<file path="src/rtl/mem_pkg.sv">
// Shared types and widths for the DataRAM arbiter slice.
package mem_pkg;

    localparam int ADDR_W  = 8;
    localparam int DATA_W  = 8;
    localparam int NUM_REQ = 2;

    typedef enum logic [1:0] {
        IDLE,
        ACCESS,
        RESP
    } arb_state_t;

    typedef struct packed {
        logic              wr;
        logic [ADDR_W-1:0] addr;
        logic [DATA_W-1:0] data;
    } mem_req_t;

endpackage

</file>
<file path="src/rtl/data_mem_arbiter_if.sv">
// Requester-side handshake bus: per-requester request fields in, Done/RespData out.
interface data_mem_arbiter_if #(
    parameter int ADDR_W  = 8,
    parameter int DATA_W  = 8,
    parameter int NUM_REQ = 2
);

    logic [NUM_REQ-1:0]             Req;
    logic [NUM_REQ-1:0]             Wr;
    logic [NUM_REQ-1:0][ADDR_W-1:0] ReqAddr;
    logic [NUM_REQ-1:0][DATA_W-1:0] ReqData;
    logic [NUM_REQ-1:0]             Done;
    logic [DATA_W-1:0]              RespData;

    modport master (
        output Req, Wr, ReqAddr, ReqData,
        input  Done, RespData
    );

    modport slave (
        input  Req, Wr, ReqAddr, ReqData,
        output Done, RespData
    );

endinterface

</file>
<file path="src/rtl/rr_pick2.sv">
// Two-way round-robin picker: on a tie the requester that was not granted last wins.
module rr_pick2 (
    input  logic [1:0] Req,
    input  logic       LastGnt,
    output logic       Valid,
    output logic       Winner
);

    always_comb begin
        Valid  = |Req;
        Winner = (Req == 2'b11) ? ~LastGnt : Req[1];
    end

endmodule

</file>
<file path="src/rtl/data_mem_arbiter.sv">
// Round-robin arbiter/sequencer in front of the single-port DataRAM.
// One access per IDLE -> ACCESS -> RESP pass; read data is registered at the end of ACCESS.
module data_mem_arbiter #(
    parameter int ADDR_W  = mem_pkg::ADDR_W,
    parameter int DATA_W  = mem_pkg::DATA_W,
    parameter int NUM_REQ = mem_pkg::NUM_REQ
) (
    input  logic               CLK,
    input  logic               Reset_n,
    data_mem_arbiter_if.slave  reqBus,
    output logic               MemRead,
    output logic               MemWrite,
    output logic [ADDR_W-1:0]  Address,
    output logic [DATA_W-1:0]  DataSrc,
    input  logic [DATA_W-1:0]  DataMemOut,
    output logic               Busy
);

    import mem_pkg::*;

    arb_state_t         state;
    arb_state_t         nextState;
    logic               lastGnt;
    logic               winner;
    logic               pickValid;
    logic               pickWinner;
    mem_req_t           latched;
    logic [DATA_W-1:0]  respData;
    logic [NUM_REQ-1:0] doneVec;

    rr_pick2 picker (
        .Req     (reqBus.Req),
        .LastGnt (lastGnt),
        .Valid   (pickValid),
        .Winner  (pickWinner)
    );

    always_ff @(posedge CLK or negedge Reset_n) begin
        if (!Reset_n) begin
            state    <= IDLE;
            lastGnt  <= 1'b1;
            winner   <= 1'b0;
            latched  <= '0;
            respData <= '0;
        end else begin
            state <= nextState;
            if (state == IDLE && pickValid) begin
                winner       <= pickWinner;
                latched.wr   <= reqBus.Wr[pickWinner];
                latched.addr <= reqBus.ReqAddr[pickWinner];
                latched.data <= reqBus.ReqData[pickWinner];
            end
            if (state == ACCESS) begin
                lastGnt <= winner;
                if (!latched.wr) begin
                    respData <= DataMemOut;
                end
            end
        end
    end

    // RAM controls decode from state only, so an async reset clears them immediately.
    always_comb begin
        nextState = state;
        MemRead   = 1'b0;
        MemWrite  = 1'b0;
        Address   = '0;
        DataSrc   = '0;
        doneVec   = '0;
        case (state)
            IDLE: begin
                if (pickValid) begin
                    nextState = ACCESS;
                end
            end
            ACCESS: begin
                nextState = RESP;
                Address   = latched.addr;
                MemWrite  = latched.wr;
                MemRead   = ~latched.wr;
                if (latched.wr) begin
                    DataSrc = latched.data;
                end
            end
            RESP: begin
                nextState       = IDLE;
                doneVec[winner] = 1'b1;
            end
            default: nextState = IDLE;
        endcase
    end

    assign reqBus.Done     = doneVec;
    assign reqBus.RespData = respData;
    assign Busy            = (state != IDLE);

endmodule
</file>
<file path="src/flat_wrapper.sv">
// flat-port wrapper written by rule: the top's interface ports become plain ports
module data_mem_arbiter_flat import mem_pkg::*;
#(
    parameter int ADDR_W  = mem_pkg::ADDR_W,
    parameter int DATA_W  = mem_pkg::DATA_W,
    parameter int NUM_REQ = mem_pkg::NUM_REQ
)
  (CLK, Reset_n, MemRead, MemWrite, Address, DataSrc, DataMemOut, Busy, reqBus_Req, reqBus_Wr, reqBus_ReqAddr, reqBus_ReqData, reqBus_Done, reqBus_RespData);
  data_mem_arbiter_if #(.ADDR_W(ADDR_W), .DATA_W(DATA_W), .NUM_REQ(NUM_REQ)) reqBus_i ();
  input  logic CLK;
  input  logic Reset_n;
  output logic MemRead;
  output logic MemWrite;
  output logic [ADDR_W-1:0] Address;
  output logic [DATA_W-1:0] DataSrc;
  input  logic [DATA_W-1:0] DataMemOut;
  output logic Busy;
  input wire logic [$bits(reqBus_i.Req)-1:0] reqBus_Req;
  input wire logic [$bits(reqBus_i.Wr)-1:0] reqBus_Wr;
  input wire logic [$bits(reqBus_i.ReqAddr)-1:0] reqBus_ReqAddr;
  input wire logic [$bits(reqBus_i.ReqData)-1:0] reqBus_ReqData;
  output wire logic [$bits(reqBus_i.Done)-1:0] reqBus_Done;
  output wire logic [$bits(reqBus_i.RespData)-1:0] reqBus_RespData;
  assign reqBus_i.Req = reqBus_Req;
  assign reqBus_i.Wr = reqBus_Wr;
  assign reqBus_i.ReqAddr = reqBus_ReqAddr;
  assign reqBus_i.ReqData = reqBus_ReqData;
  assign reqBus_Done = reqBus_i.Done;
  assign reqBus_RespData = reqBus_i.RespData;
  data_mem_arbiter #(.ADDR_W(ADDR_W), .DATA_W(DATA_W), .NUM_REQ(NUM_REQ)) u_core (.CLK(CLK), .Reset_n(Reset_n), .reqBus(reqBus_i), .MemRead(MemRead), .MemWrite(MemWrite), .Address(Address), .DataSrc(DataSrc), .DataMemOut(DataMemOut), .Busy(Busy));
endmodule
</file>
<file path="config.mk">
export PLATFORM = asap7
export DESIGN_NAME = data_mem_arbiter_flat
export DESIGN_NICKNAME = d
export VERILOG_FILES = /design/src/rtl/mem_pkg.sv /design/src/rtl/data_mem_arbiter_if.sv /design/src/rtl/rr_pick2.sv /design/src/rtl/data_mem_arbiter.sv /design/src/flat_wrapper.sv
export SDC_FILE = /design/constraint.sdc
export NUM_CORES = 1
export LEC_CHECK = 0
export BUFFER_PORTS_ARGS = -buffer_cell BUFx2_ASAP7_75t_R
export CAP_MARGIN = 20
export CORE_MARGIN = 1
export CORE_UTILIZATION = 53
export CORNER = TC
export CTS_CLUSTER_DIAMETER = 25
export DETAILED_ROUTE_END_ITERATION = 7
export GPL_ROUTABILITY_DRIVEN = 0
export PLACE_DENSITY = 0.87
export SLEW_MARGIN = 20
export SYNTH_ARGS = -nofsm -noshare
export SYNTH_HDL_FRONTEND = slang
export SYNTH_SLANG_ARGS = --single-unit
</file>
<file path="constraint.sdc">
# times in ps, capacitances in fF
create_clock -name CLK -period 410 [get_ports CLK]
set_input_delay 82 -clock CLK [delete_from_list [all_inputs] [get_ports CLK]]
set_output_delay 82 -clock CLK [all_outputs]
set_load 5 [all_outputs]
</file>
<file path="asap7_excerpts/config.mk">
# Excerpt of asap7/config.mk
# A value set with ?= is a default, which the design's own settings replace.
export DONT_USE_CELLS          = *x1p*_ASAP7* *xp*_ASAP7*
export DONT_USE_CELLS          += SDF* ICG*
export MIN_ROUTING_LAYER       ?= M2
export MIN_CLK_ROUTING_LAYER   ?= M4
export MAX_ROUTING_LAYER       ?= M7
</file>
<file path="asap7_excerpts/tech.lef">
# Excerpt of asap7/lef/asap7_tech_1x_201209.lef
LAYER M1
  TYPE ROUTING ;
  DIRECTION VERTICAL ;
  PITCH 0.036 ;
  WIDTH 0.018 ;
END M1
LAYER M2
  TYPE ROUTING ;
  DIRECTION HORIZONTAL ;
  WIDTH 0.018 ;
  PITCH 0.045 0.036 ;
END M2
LAYER M3
  TYPE ROUTING ;
  DIRECTION VERTICAL ;
  PITCH 0.036 ;
  WIDTH 0.018 ;
END M3
LAYER M4
  TYPE ROUTING ;
  DIRECTION HORIZONTAL ;
  PITCH 0.048 ;
  WIDTH 0.024 ;
END M4
LAYER M5
  TYPE ROUTING ;
  DIRECTION VERTICAL ;
  PITCH 0.048 ;
  WIDTH 0.024 ;
END M5
LAYER M6
  TYPE ROUTING ;
  DIRECTION HORIZONTAL ;
  PITCH 0.064 ;
  WIDTH 0.032 ;
END M6
LAYER M7
  TYPE ROUTING ;
  DIRECTION VERTICAL ;
  PITCH 0.064 ;
  WIDTH 0.032 ;
  TYPE ROUTING ;
  DIRECTION VERTICAL ;
END M7
# Excerpt of asap7/lef/asap7sc7p5t_28_R_1x_220121a.lef
SITE asap7sc7p5t
  CLASS CORE ;
  SIZE 0.054 BY 0.270 ;
END asap7sc7p5t
</file>
<file path="asap7_excerpts/setRC.tcl">
# Excerpt of asap7/setRC.tcl
# kohm/um and fF/um, for estimates until the routed wires are extracted.
set_layer_rc -layer M2 -resistance 4.62311E-02 -capacitance 1.84542E-01
set_layer_rc -layer M3 -resistance 3.63251E-02 -capacitance 1.53955E-01
set_layer_rc -layer M4 -resistance 2.03083E-02 -capacitance 1.89434E-01
set_layer_rc -layer M5 -resistance 1.93005E-02 -capacitance 1.71593E-01
set_layer_rc -layer M6 -resistance 1.18619E-02 -capacitance 1.76146E-01
set_layer_rc -layer M7 -resistance 1.25311E-02 -capacitance 1.47030E-01
set_wire_rc -signal -resistance 3.23151E-02 -capacitance 1.73323E-01
set_wire_rc -clock -resistance 5.13971E-02 -capacitance 1.44549E-01
</file>
<file path="asap7_excerpts/cells.lib">
/* Parts of the Liberty data used for synthesis and timing (excerpt, values as in the source). It
   holds, for a selection of cell families, the type with the most total area after synthesis. Some
   cells of the worst setup path after synthesis are included. Some of that path's arcs have their
   delay table, with only the index points near the path's slews and loads. Units and nominal
   conditions, the same in each file, are given once. Everything else is left out. */
/* asap7/lib/NLDM/asap7sc7p5t_AO_RVT_TT_nldm_211120.lib.gz */
library (asap7sc7p5t_AO_RVT_TT_nldm_211120) {
  delay_model : table_lookup;
  capacitive_load_unit (1,ff);
  leakage_power_unit : "1pW";
  time_unit : "1ps";
  voltage_unit : "1V";
  nom_temperature : 25;
  nom_voltage : 0.7;
  operating_conditions (PVT_0P7V_25C) {
    process : 1;
    temperature : 25;
    voltage : 0.7;
  }
  cell (AOI22x1_ASAP7_75t_R) {
    area : 0.1458;
    leakage_power () {
      value : 176.342;
    }
    pin (Y) {
      direction : output;
      function : "(!A1 * !B1) + (!A1 * !B2) + (!A2 * !B1) + (!A2 * !B2)";
    }
    pin (A1) {
      direction : input;
      capacitance : 1.07125;
    }
    pin (A2) {
      direction : input;
      capacitance : 1.20547;
    }
    pin (B1) {
      direction : input;
      capacitance : 0.977455;
    }
    pin (B2) {
      direction : input;
      capacitance : 1.12135;
    }
  }
}
/* asap7/lib/NLDM/asap7sc7p5t_INVBUF_RVT_TT_nldm_220122.lib.gz */
library (asap7sc7p5t_INVBUF_RVT_TT_nldm_211120) {
  lu_table_template (delay_template_7x7_x1) {
    variable_1 : input_net_transition;
    variable_2 : total_output_net_capacitance;
  }
  cell (BUFx12f_ASAP7_75t_R) {
    area : 0.26244;
    leakage_power () {
      value : 818.545;
    }
    pin (Y) {
      direction : output;
      function : "A";
    }
    pin (A) {
      direction : input;
      capacitance : 2.34288;
    }
  }
  cell (BUFx2_ASAP7_75t_R) {
    area : 0.0729;
    pin (Y) {
      direction : output;
      function : "A";
      timing () {
        related_pin : "A";
        timing_sense : positive_unate;
        timing_type : combinational;
        cell_fall (delay_template_7x7_x1) {
          index_1 ("10, 20, 40");
          index_2 ("5.76, 11.52");
          values ( \
            "28.4881, 38.1668", \
            "32.0155, 41.7962", \
            "38.7057, 48.4234" \
          );
        }
      }
    }
    pin (A) {
      direction : input;
      capacitance : 0.534279;
    }
  }
  cell (INVx1_ASAP7_75t_R) {
    area : 0.04374;
    pin (Y) {
      direction : output;
      function : "!A";
      timing () {
        related_pin : "A";
        timing_sense : negative_unate;
        timing_type : combinational;
        cell_rise (delay_template_7x7_x1) {
          index_1 ("10, 20, 40");
          index_2 ("2.88, 5.76, 11.52");
          values ( \
            "17.3129, 28.738, 51.4415", \
            "21.1646, 32.4575, 55.0418", \
            "28.2361, 39.9619, 62.513" \
          );
        }
        cell_fall (delay_template_7x7_x1) {
          index_1 ("20, 40, 80");
          index_2 ("0.72, 1.44, 2.88");
          values ( \
            "10.1061, 13.3743, 18.4017", \
            "13.269, 17.8226, 24.5832", \
            "17.3575, 23.7179, 33.1966" \
          );
        }
      }
    }
    pin (A) {
      direction : input;
      capacitance : 0.619928;
    }
  }
}
/* asap7/lib/NLDM/asap7sc7p5t_SEQ_RVT_TT_nldm_220123.lib */
library (asap7sc7p5t_SEQ_RVT_TT_nldm_220123) {
  lu_table_template (delay_template_7x7) {
    variable_1 : input_net_transition;
    variable_2 : total_output_net_capacitance;
  }
  cell (DFFASRHQNx1_ASAP7_75t_R) {
    area : 0.37908;
    leakage_power () {
      value : 288.555;
    }
    pin (QN) {
      direction : output;
      function : "IQN";
      timing () {
        related_pin : "CLK";
        timing_sense : non_unate;
        timing_type : rising_edge;
        cell_rise (delay_template_7x7) {
          index_1 ("5, 10");
          index_2 ("1.44, 2.88, 5.76");
          values ( \
            "56.4726, 65.0016, 79.1087", \
            "58.1956, 66.7304, 80.8384" \
          );
        }
      }
    }
    pin (CLK) {
      direction : input;
      capacitance : 0.462899;
    }
    pin (D) {
      direction : input;
      capacitance : 0.561679;
    }
    pin (RESETN) {
      direction : input;
      capacitance : 0.73979;
    }
    pin (SETN) {
      direction : input;
      capacitance : 1.07945;
    }
    ff (IQN,IQNN) {
      clear : "!SETN";
      clocked_on : "CLK";
      next_state : "!D";
      preset : "!RESETN";
    }
  }
}
/* asap7/lib/NLDM/asap7sc7p5t_SIMPLE_RVT_TT_nldm_211120.lib.gz */
library (asap7sc7p5t_SIMPLE_RVT_TT_nldm_211120) {
  lu_table_template (delay_template_7x7_x1) {
    variable_1 : input_net_transition;
    variable_2 : total_output_net_capacitance;
  }
  cell (NAND2x1_ASAP7_75t_R) {
    area : 0.08748;
    leakage_power () {
      value : 91.2355;
    }
    pin (Y) {
      direction : output;
      function : "(!A) + (!B)";
    }
    pin (A) {
      direction : input;
      capacitance : 0.990183;
    }
    pin (B) {
      direction : input;
      capacitance : 0.990331;
    }
  }
  cell (NOR2x1_ASAP7_75t_R) {
    area : 0.08748;
    leakage_power () {
      value : 82.0628;
    }
    pin (Y) {
      direction : output;
      function : "(!A * !B)";
    }
    pin (A) {
      direction : input;
      capacitance : 1.00136;
    }
    pin (B) {
      direction : input;
      capacitance : 1.01718;
    }
  }
  cell (OR3x1_ASAP7_75t_R) {
    area : 0.08748;
    pin (Y) {
      direction : output;
      function : "(A) + (B) + (C)";
      timing () {
        related_pin : "A";
        timing_sense : positive_unate;
        timing_type : combinational;
        cell_fall (delay_template_7x7_x1) {
          index_1 ("20, 40, 80");
          index_2 ("0.72, 1.44, 2.88");
          values ( \
            "29.6559, 33.2429, 39.1567", \
            "35.1281, 38.7962, 44.7739", \
            "43.2963, 47.0516, 53.1983" \
          );
        }
      }
    }
    pin (A) {
      direction : input;
      capacitance : 0.591509;
    }
    pin (B) {
      direction : input;
      capacitance : 0.553062;
    }
    pin (C) {
      direction : input;
      capacitance : 0.553348;
    }
  }
}
</file>
* Word-level counts from Yosys, hierarchy flattened *
Cells that the tools add are included.

storage, ports and cells
  register bits = 29
  input bits = 46
  output and inout port bits = 29
  logic and storage cells = 39

operators by class
  $lt $le $gt $ge = 3
  equal/unequal tests = 4
  mux-type cells = 17
  bitwise gates (word level) = 2
  reduce and logical (&&, ||, !) cells = 6

operators by type and width
  kind                  number
  $mux W8               7
  $mux W1               6
  $eq A2 B2 Y1 const B  2
  $lt A1 B2 Y1 const B  2
  $mux W2               2
  $pmux W2 S2           1
  $eq A2 B1 Y1 const B  1
  $logic_and A1 B1 Y1   2
  $logic_not A2 Y1      1
  $ne A2 B1 Y1 const B  1
  $not A1 Y1            2
  $reduce_and A2 Y1     1
  $reduce_bool A2 Y1    1
  $reduce_or A2 Y1      1
  $demux W1 S1          1
  $ge A1 B1 Y1 const B  1

* Longest topological paths before layout *
  word-level depth = 5
  depth in mapped cells = 6
  depth with buffers taken out = 4

* By module *
Synthesis repeated with hierarchy kept, for this count alone.

unflattened totals
  cell total of the unflattened synthesis = 173
  area, all modules = 23.474 sq um

by module, submodules not included
  module            times used  cells an instance  area each (sq um)  sequential area each (sq um)
  data_mem_arbiter  1           170                23.211             10.993
  rr_pick2          1           3                  0.262              0.000

* Worst setup path before layout *
Ideal clock, no wire load.

  path kind = register to output
  start = reg u_core.state[1]
  end = out MemWrite
  arrival time = 191.7 ps
  data required time = 328.0 ps
  slack = 136.3 ps
  stages on the path, launching flop included = 5
  buffers on the path = 1
  path through = DFFASRHQNx1 -> INVx1 -> OR3x1 -> BUFx2 -> INVx1

on the way
  cells in the longest elaborated chain, start to end = 2

ends and longest elaborated chain
  item                    RTL line                source
  from (decl)             data_mem_arbiter.sv:21  arb_state_t state;
  from (signal assigned)  data_mem_arbiter.sv:46  state <= nextState;
  $eq A2 B1 Y1            data_mem_arbiter.sv:70  case (state)
  $mux W1                 data_mem_arbiter.sv:70
  to (decl)               flat_wrapper.sv:13      output logic MemWrite;

Every way passes these cells.

* Final worst setup path *
  start = reg u_core.state[1]
  end = out DataSrc[2]

on the way
  cells in the longest elaborated chain, start to end = 2

ends and longest elaborated chain
  item          RTL line                source
  $eq A2 B1 Y1  data_mem_arbiter.sv:70
  $mux W8       data_mem_arbiter.sv:70
  to (decl)     flat_wrapper.sv:15      output logic [DATA_W-1:0] DataSrc;

Every way passes these cells.

* Cells and area after synthesis, for the excerpt's cell types *
cells by type
  library cell      number  area (sq um)
  DFFASRHQNx1       29      10.993
  AOI22x1           17      2.479
  NOR2x1            24      2.100
  NAND2x1           19      1.662
  BUFx12f           4       1.050
  INVx1             15      0.656
  BUFx2             2       0.146
  OR3x1             1       0.087
  other types (13)  41      4.374
  total             152     23.547

* Cell delays on the worst setup path before layout *
Ideal clock, no wire load.

start of the path
  path kind = register to output
  clock arrival at the launching flip-flop = 0.0 ps

arcs
  library cell  arc        edges         input slew (ps)  fanout  output load (fF)  arc delay (ps)
  DFFASRHQNx1   CLK -> QN  rise -> rise  0.0              5       4.62              71.8
  INVx1         A -> Y     rise -> fall  53.8             3       1.77              21.6
  OR3x1         A -> Y     fall -> fall  24.1             1       0.53              29.8
  BUFx2         A -> Y     fall -> fall  11.5             9       8.74              34.0
  INVx1         A -> Y     fall -> rise  33.4             1       5.00              34.4

end of the path
  arrival time = 191.7 ps
  data required time = 328.0 ps
  slack = 136.3 ps

==> results.py <==
metrics = {
    "clock_network": {
        "cts.path.max_buffers": 2,
        "postCtsHoldBufs": 0,
        "cts_root_buffer": "BUFx2",
        "cts_tree": "done",
        "cts_sinks": 29,
        "cts_resized": 0,
        "htreeDepth": 2,
        "clk_pin_slew_worst_paths_ps": 25,
        "cts_setup_buffers": 0,
        "clock_latency_ps": 48,
        "numCtsBuffers": 5,
    },
    "place": {
        "place_hpwl_um": 359,
        "portBuffers": 74,
        "dp.cells": 293,
    },
    "die": {
        "core_sq_um": 42.7,
        "row_count": 24,
        "start_util_pct": 55.2,
        "die_area_sq_um": 75.1,
        "io_pins": 75,
        "die_x_um": 8.67,
        "dieHeight_um": 8.67,
    },
    "global_routing": {
        "grtUsageTotal_pct": 7.62,
        "grt_max_degree": 30,
        "grt_pass1_vias": 1668,
        "grt_pass1_wl_um": 738,
        "grt_overflow_total": 0,
    },
    "sta": {
        "slew_headroom_pct": 41.6,
        "hold_ws_ps": 50.8,
        "final-hold-violation-count": 0,
        "setup_viol": 0,
        "rsz0062_at_grt": "false",
        "finalCriticalPeriod_ps": 354,
        "fin_tns_setup_ps": 0,
        "tightest_slew_ps": 187,
        "skew_ps": 3.59,
        "maxSlewViolCount": 0,
        "max_freq_mhz": 2830,
        "fin_crit_sh_pct": 86.3,
    },
    "final_layout": {
        "num_antenna_cells": 0,
        "synthToLayoutAreaGrowth_pct": 29.8,
        "utilization_pct": 71.6,
        "finalNonFillerCells": 300,
        "drive_gt1_share_pct": 34.9,
        "fillers": 248,
        "fin_nets": 298,
    },
    "routing": {
        "via_per_inst": 5.79,
        "ant_nets": 0,
        "drt_iter0_markers": 10,
        "drtPass1Iterations": 2,
        "num_vias": 1737,
        "wirelength_um": 450,
        "drc": 0,
        "post_drt_wl_per_cell_um": 1.50,
    },
    "job": {
        "maxCapViolCount": 0,
    },
    "yosys": {
        "syn-cell-area_sq_um": 23.5,
        "ys_warn_count": 1,
        "synth_seq_cells": 29,
        "syn_inst": 152,
        "ys_seq_area_share_pct": 46.7,
        "synth.distinct_cells": 21,
        "avgSynthCellArea_sq_um": 0.155,
    },
    "pwr": {
        "seqPwrFrac_pct": 36.7,
        "p_switching_w": 0.000235,
        "p_total_w": 0.000501,
        "power.leakage_nw": 19.0,
        "ir_worst_vdd_v": 0.00317,
        "p_int_w": 0.000266,
        "power_density_nw_per_um2": 16400,
        "clkPwrFrac_pct": 9.7,
        "sw_frac_of_total_pct": 46.9,
        "combPwrFrac_pct": 53.5,
    },
    "worst_setup_path": {
        "critPathArrivalTime_ps": 272,
        "crit_slowest_cell": "DFFASRHQNx1",
        "required_ps": 328,
        "worstSetupPathType": "reg2out",
        "startpoint_type": "flip-flop",
        "worstRegToRegCells": 5,
        "setup.worst_path.end_class": "output pin",
        "slowest_delay_ps": 81,
        "path_cells": "INVx1 > OR3x1 > NOR2x1 > BUFx2",
        "path_max_fanout": 9,
    },
    "worst_hold_path": {
        "hold_class": "in2reg",
        "hold_depth": 2,
    },
    "outcome": {
        "outcome": "completed",
    },
}
critical path: cells and delay by family (launching register included):
kind,cells,cell delay (ps)
DFF,1,81
and+or+nand+nor,2,86
buffers and inverters,2,55
layer usage:
layer	share of wire [%]	track usage (%)	routed length, um
M2	34	15.3	153
M3	42	13.2	191
M4	13	4.65	59
M5	10	4.86	45
M6	0	0	0
M7	0	0	0
registers in the layout, summed over array words and instances, names as in the netlist:
register	count
u_core.state	2
u_core.latched	17
u_core.lastGnt	1
u_core.winner	1
u_core.reqBus.RespData	8
synth_stat cells:
master | count | share of area (%)
NAND2x2 | 1 | 0.62
OR3x1 | 1 | 0.37
BUFx6f | 3 | 1.9
INVx2 | 1 | 0.25
AO21x1 | 8 | 3.0
DFFASRHQNx1 | 29 | 47
AO21x2 | 1 | 0.43
BUFx12f | 4 | 4.5
AND3x1 | 3 | 1.1
BUFx3 | 1 | 0.37
AO32x1 | 1 | 0.50
OAI21x1 | 1 | 0.50
OA21x2 | 2 | 0.87
NAND2x1 | 19 | 7.1
BUFx2 | 2 | 0.62
INVx1 | 15 | 2.8
NOR2x1 | 24 | 8.9
TIEHIx1 | 1 | 0.19
BUFx4f | 1 | 0.50
AOI21x1 | 17 | 8.4
AOI22x1 | 17 | 11
cell usage in the layout, fill, tap and decap left out, types with 2 or more instances in the layout:
master | Yosys | routed
BUFx2 | 2 | 80
INVx1 | 15 | 15
NOR2x1 | 24 | 24
NAND2x1 | 19 | 19
TIEHIx1 | 1 | 29
OA21x2 | 2 | 2
AO21x1 | 8 | 8
AOI21x1 | 17 | 17
AOI22x1 | 17 | 17
AND3x1 | 3 | 3
DFFASRHQNx1 | 29 | 29
per-stage QoR:
step	area, sq um	setup WS, ps
2_1_floorplan	24.8	136
3_3_place_gp	30.0	112
6_report	30.6	56.2
3_5_place_dp	30.0	112
4_1_cts	30.6	53.8
5_1_grt	30.6	42.2
final cells by class:
cell class | instances | area, sq um | area share [%]
multi-input cells | 95 | 9.96 | 32.6
flip-flops and latches | 29 | 11.0 | 36.0
well taps | 48 | 1.40 | 4.58
tie cells | 29 | 1.27 | 4.15
repair buffers | 76 | 5.63 | 18.4
clock buffers | 7 | 0.612 | 2.00
inverters | 16 | 0.714 | 2.34
cell families (layout without fill, tap and decap cells):
logic type | Yosys count | count (layout) | share of synthesized area (%)
other | 1 | 29 | 0.186
buffers and inverters | 27 | 99 | 10.8
and+or+nand+nor | 48 | 48 | 18.1
DFF | 29 | 29 | 46.7
AOI/OAI and AO/OA | 47 | 47 | 24.2
final timing paths:
| kind | startpoint | end | slack, ps |
|---|---|---|---|
| setup reg to reg | u_core.state[0] | u_core.latched[2] | 136 |
| max in group asynchronous | Reset_n | u_core.lastGnt | 299 |
| setup / recovery | u_core.state[1] | DataSrc[2] | 56 |
| hold reg to reg | u_core.latched[14] | u_core.latched[14] | 58 |
| hold / removal | DataMemOut[2] | u_core.reqBus.RespData[2] | 51 |
| min in group asynchronous | Reset_n | u_core.reqBus.RespData[4] | 51 |
power by group through the flow:
| stage | combinational [W] | sequential, W | clock (W) |
|---|---|---|---|
| after global routing | 0.000280 | 0.000187 | 0.0000517 |
| after detailed placement | 0.000269 | 0.000187 | 0 |
| final | 0.000268 | 0.000184 | 0.0000487 |
| after floorplan | 0.000242 | 0.000183 | 0 |
| after CTS | 0.000270 | 0.000184 | 0.0000496 |
| after global placement | 0.000267 | 0.000187 | 0 |
Power figures use the tool's default switching activity.
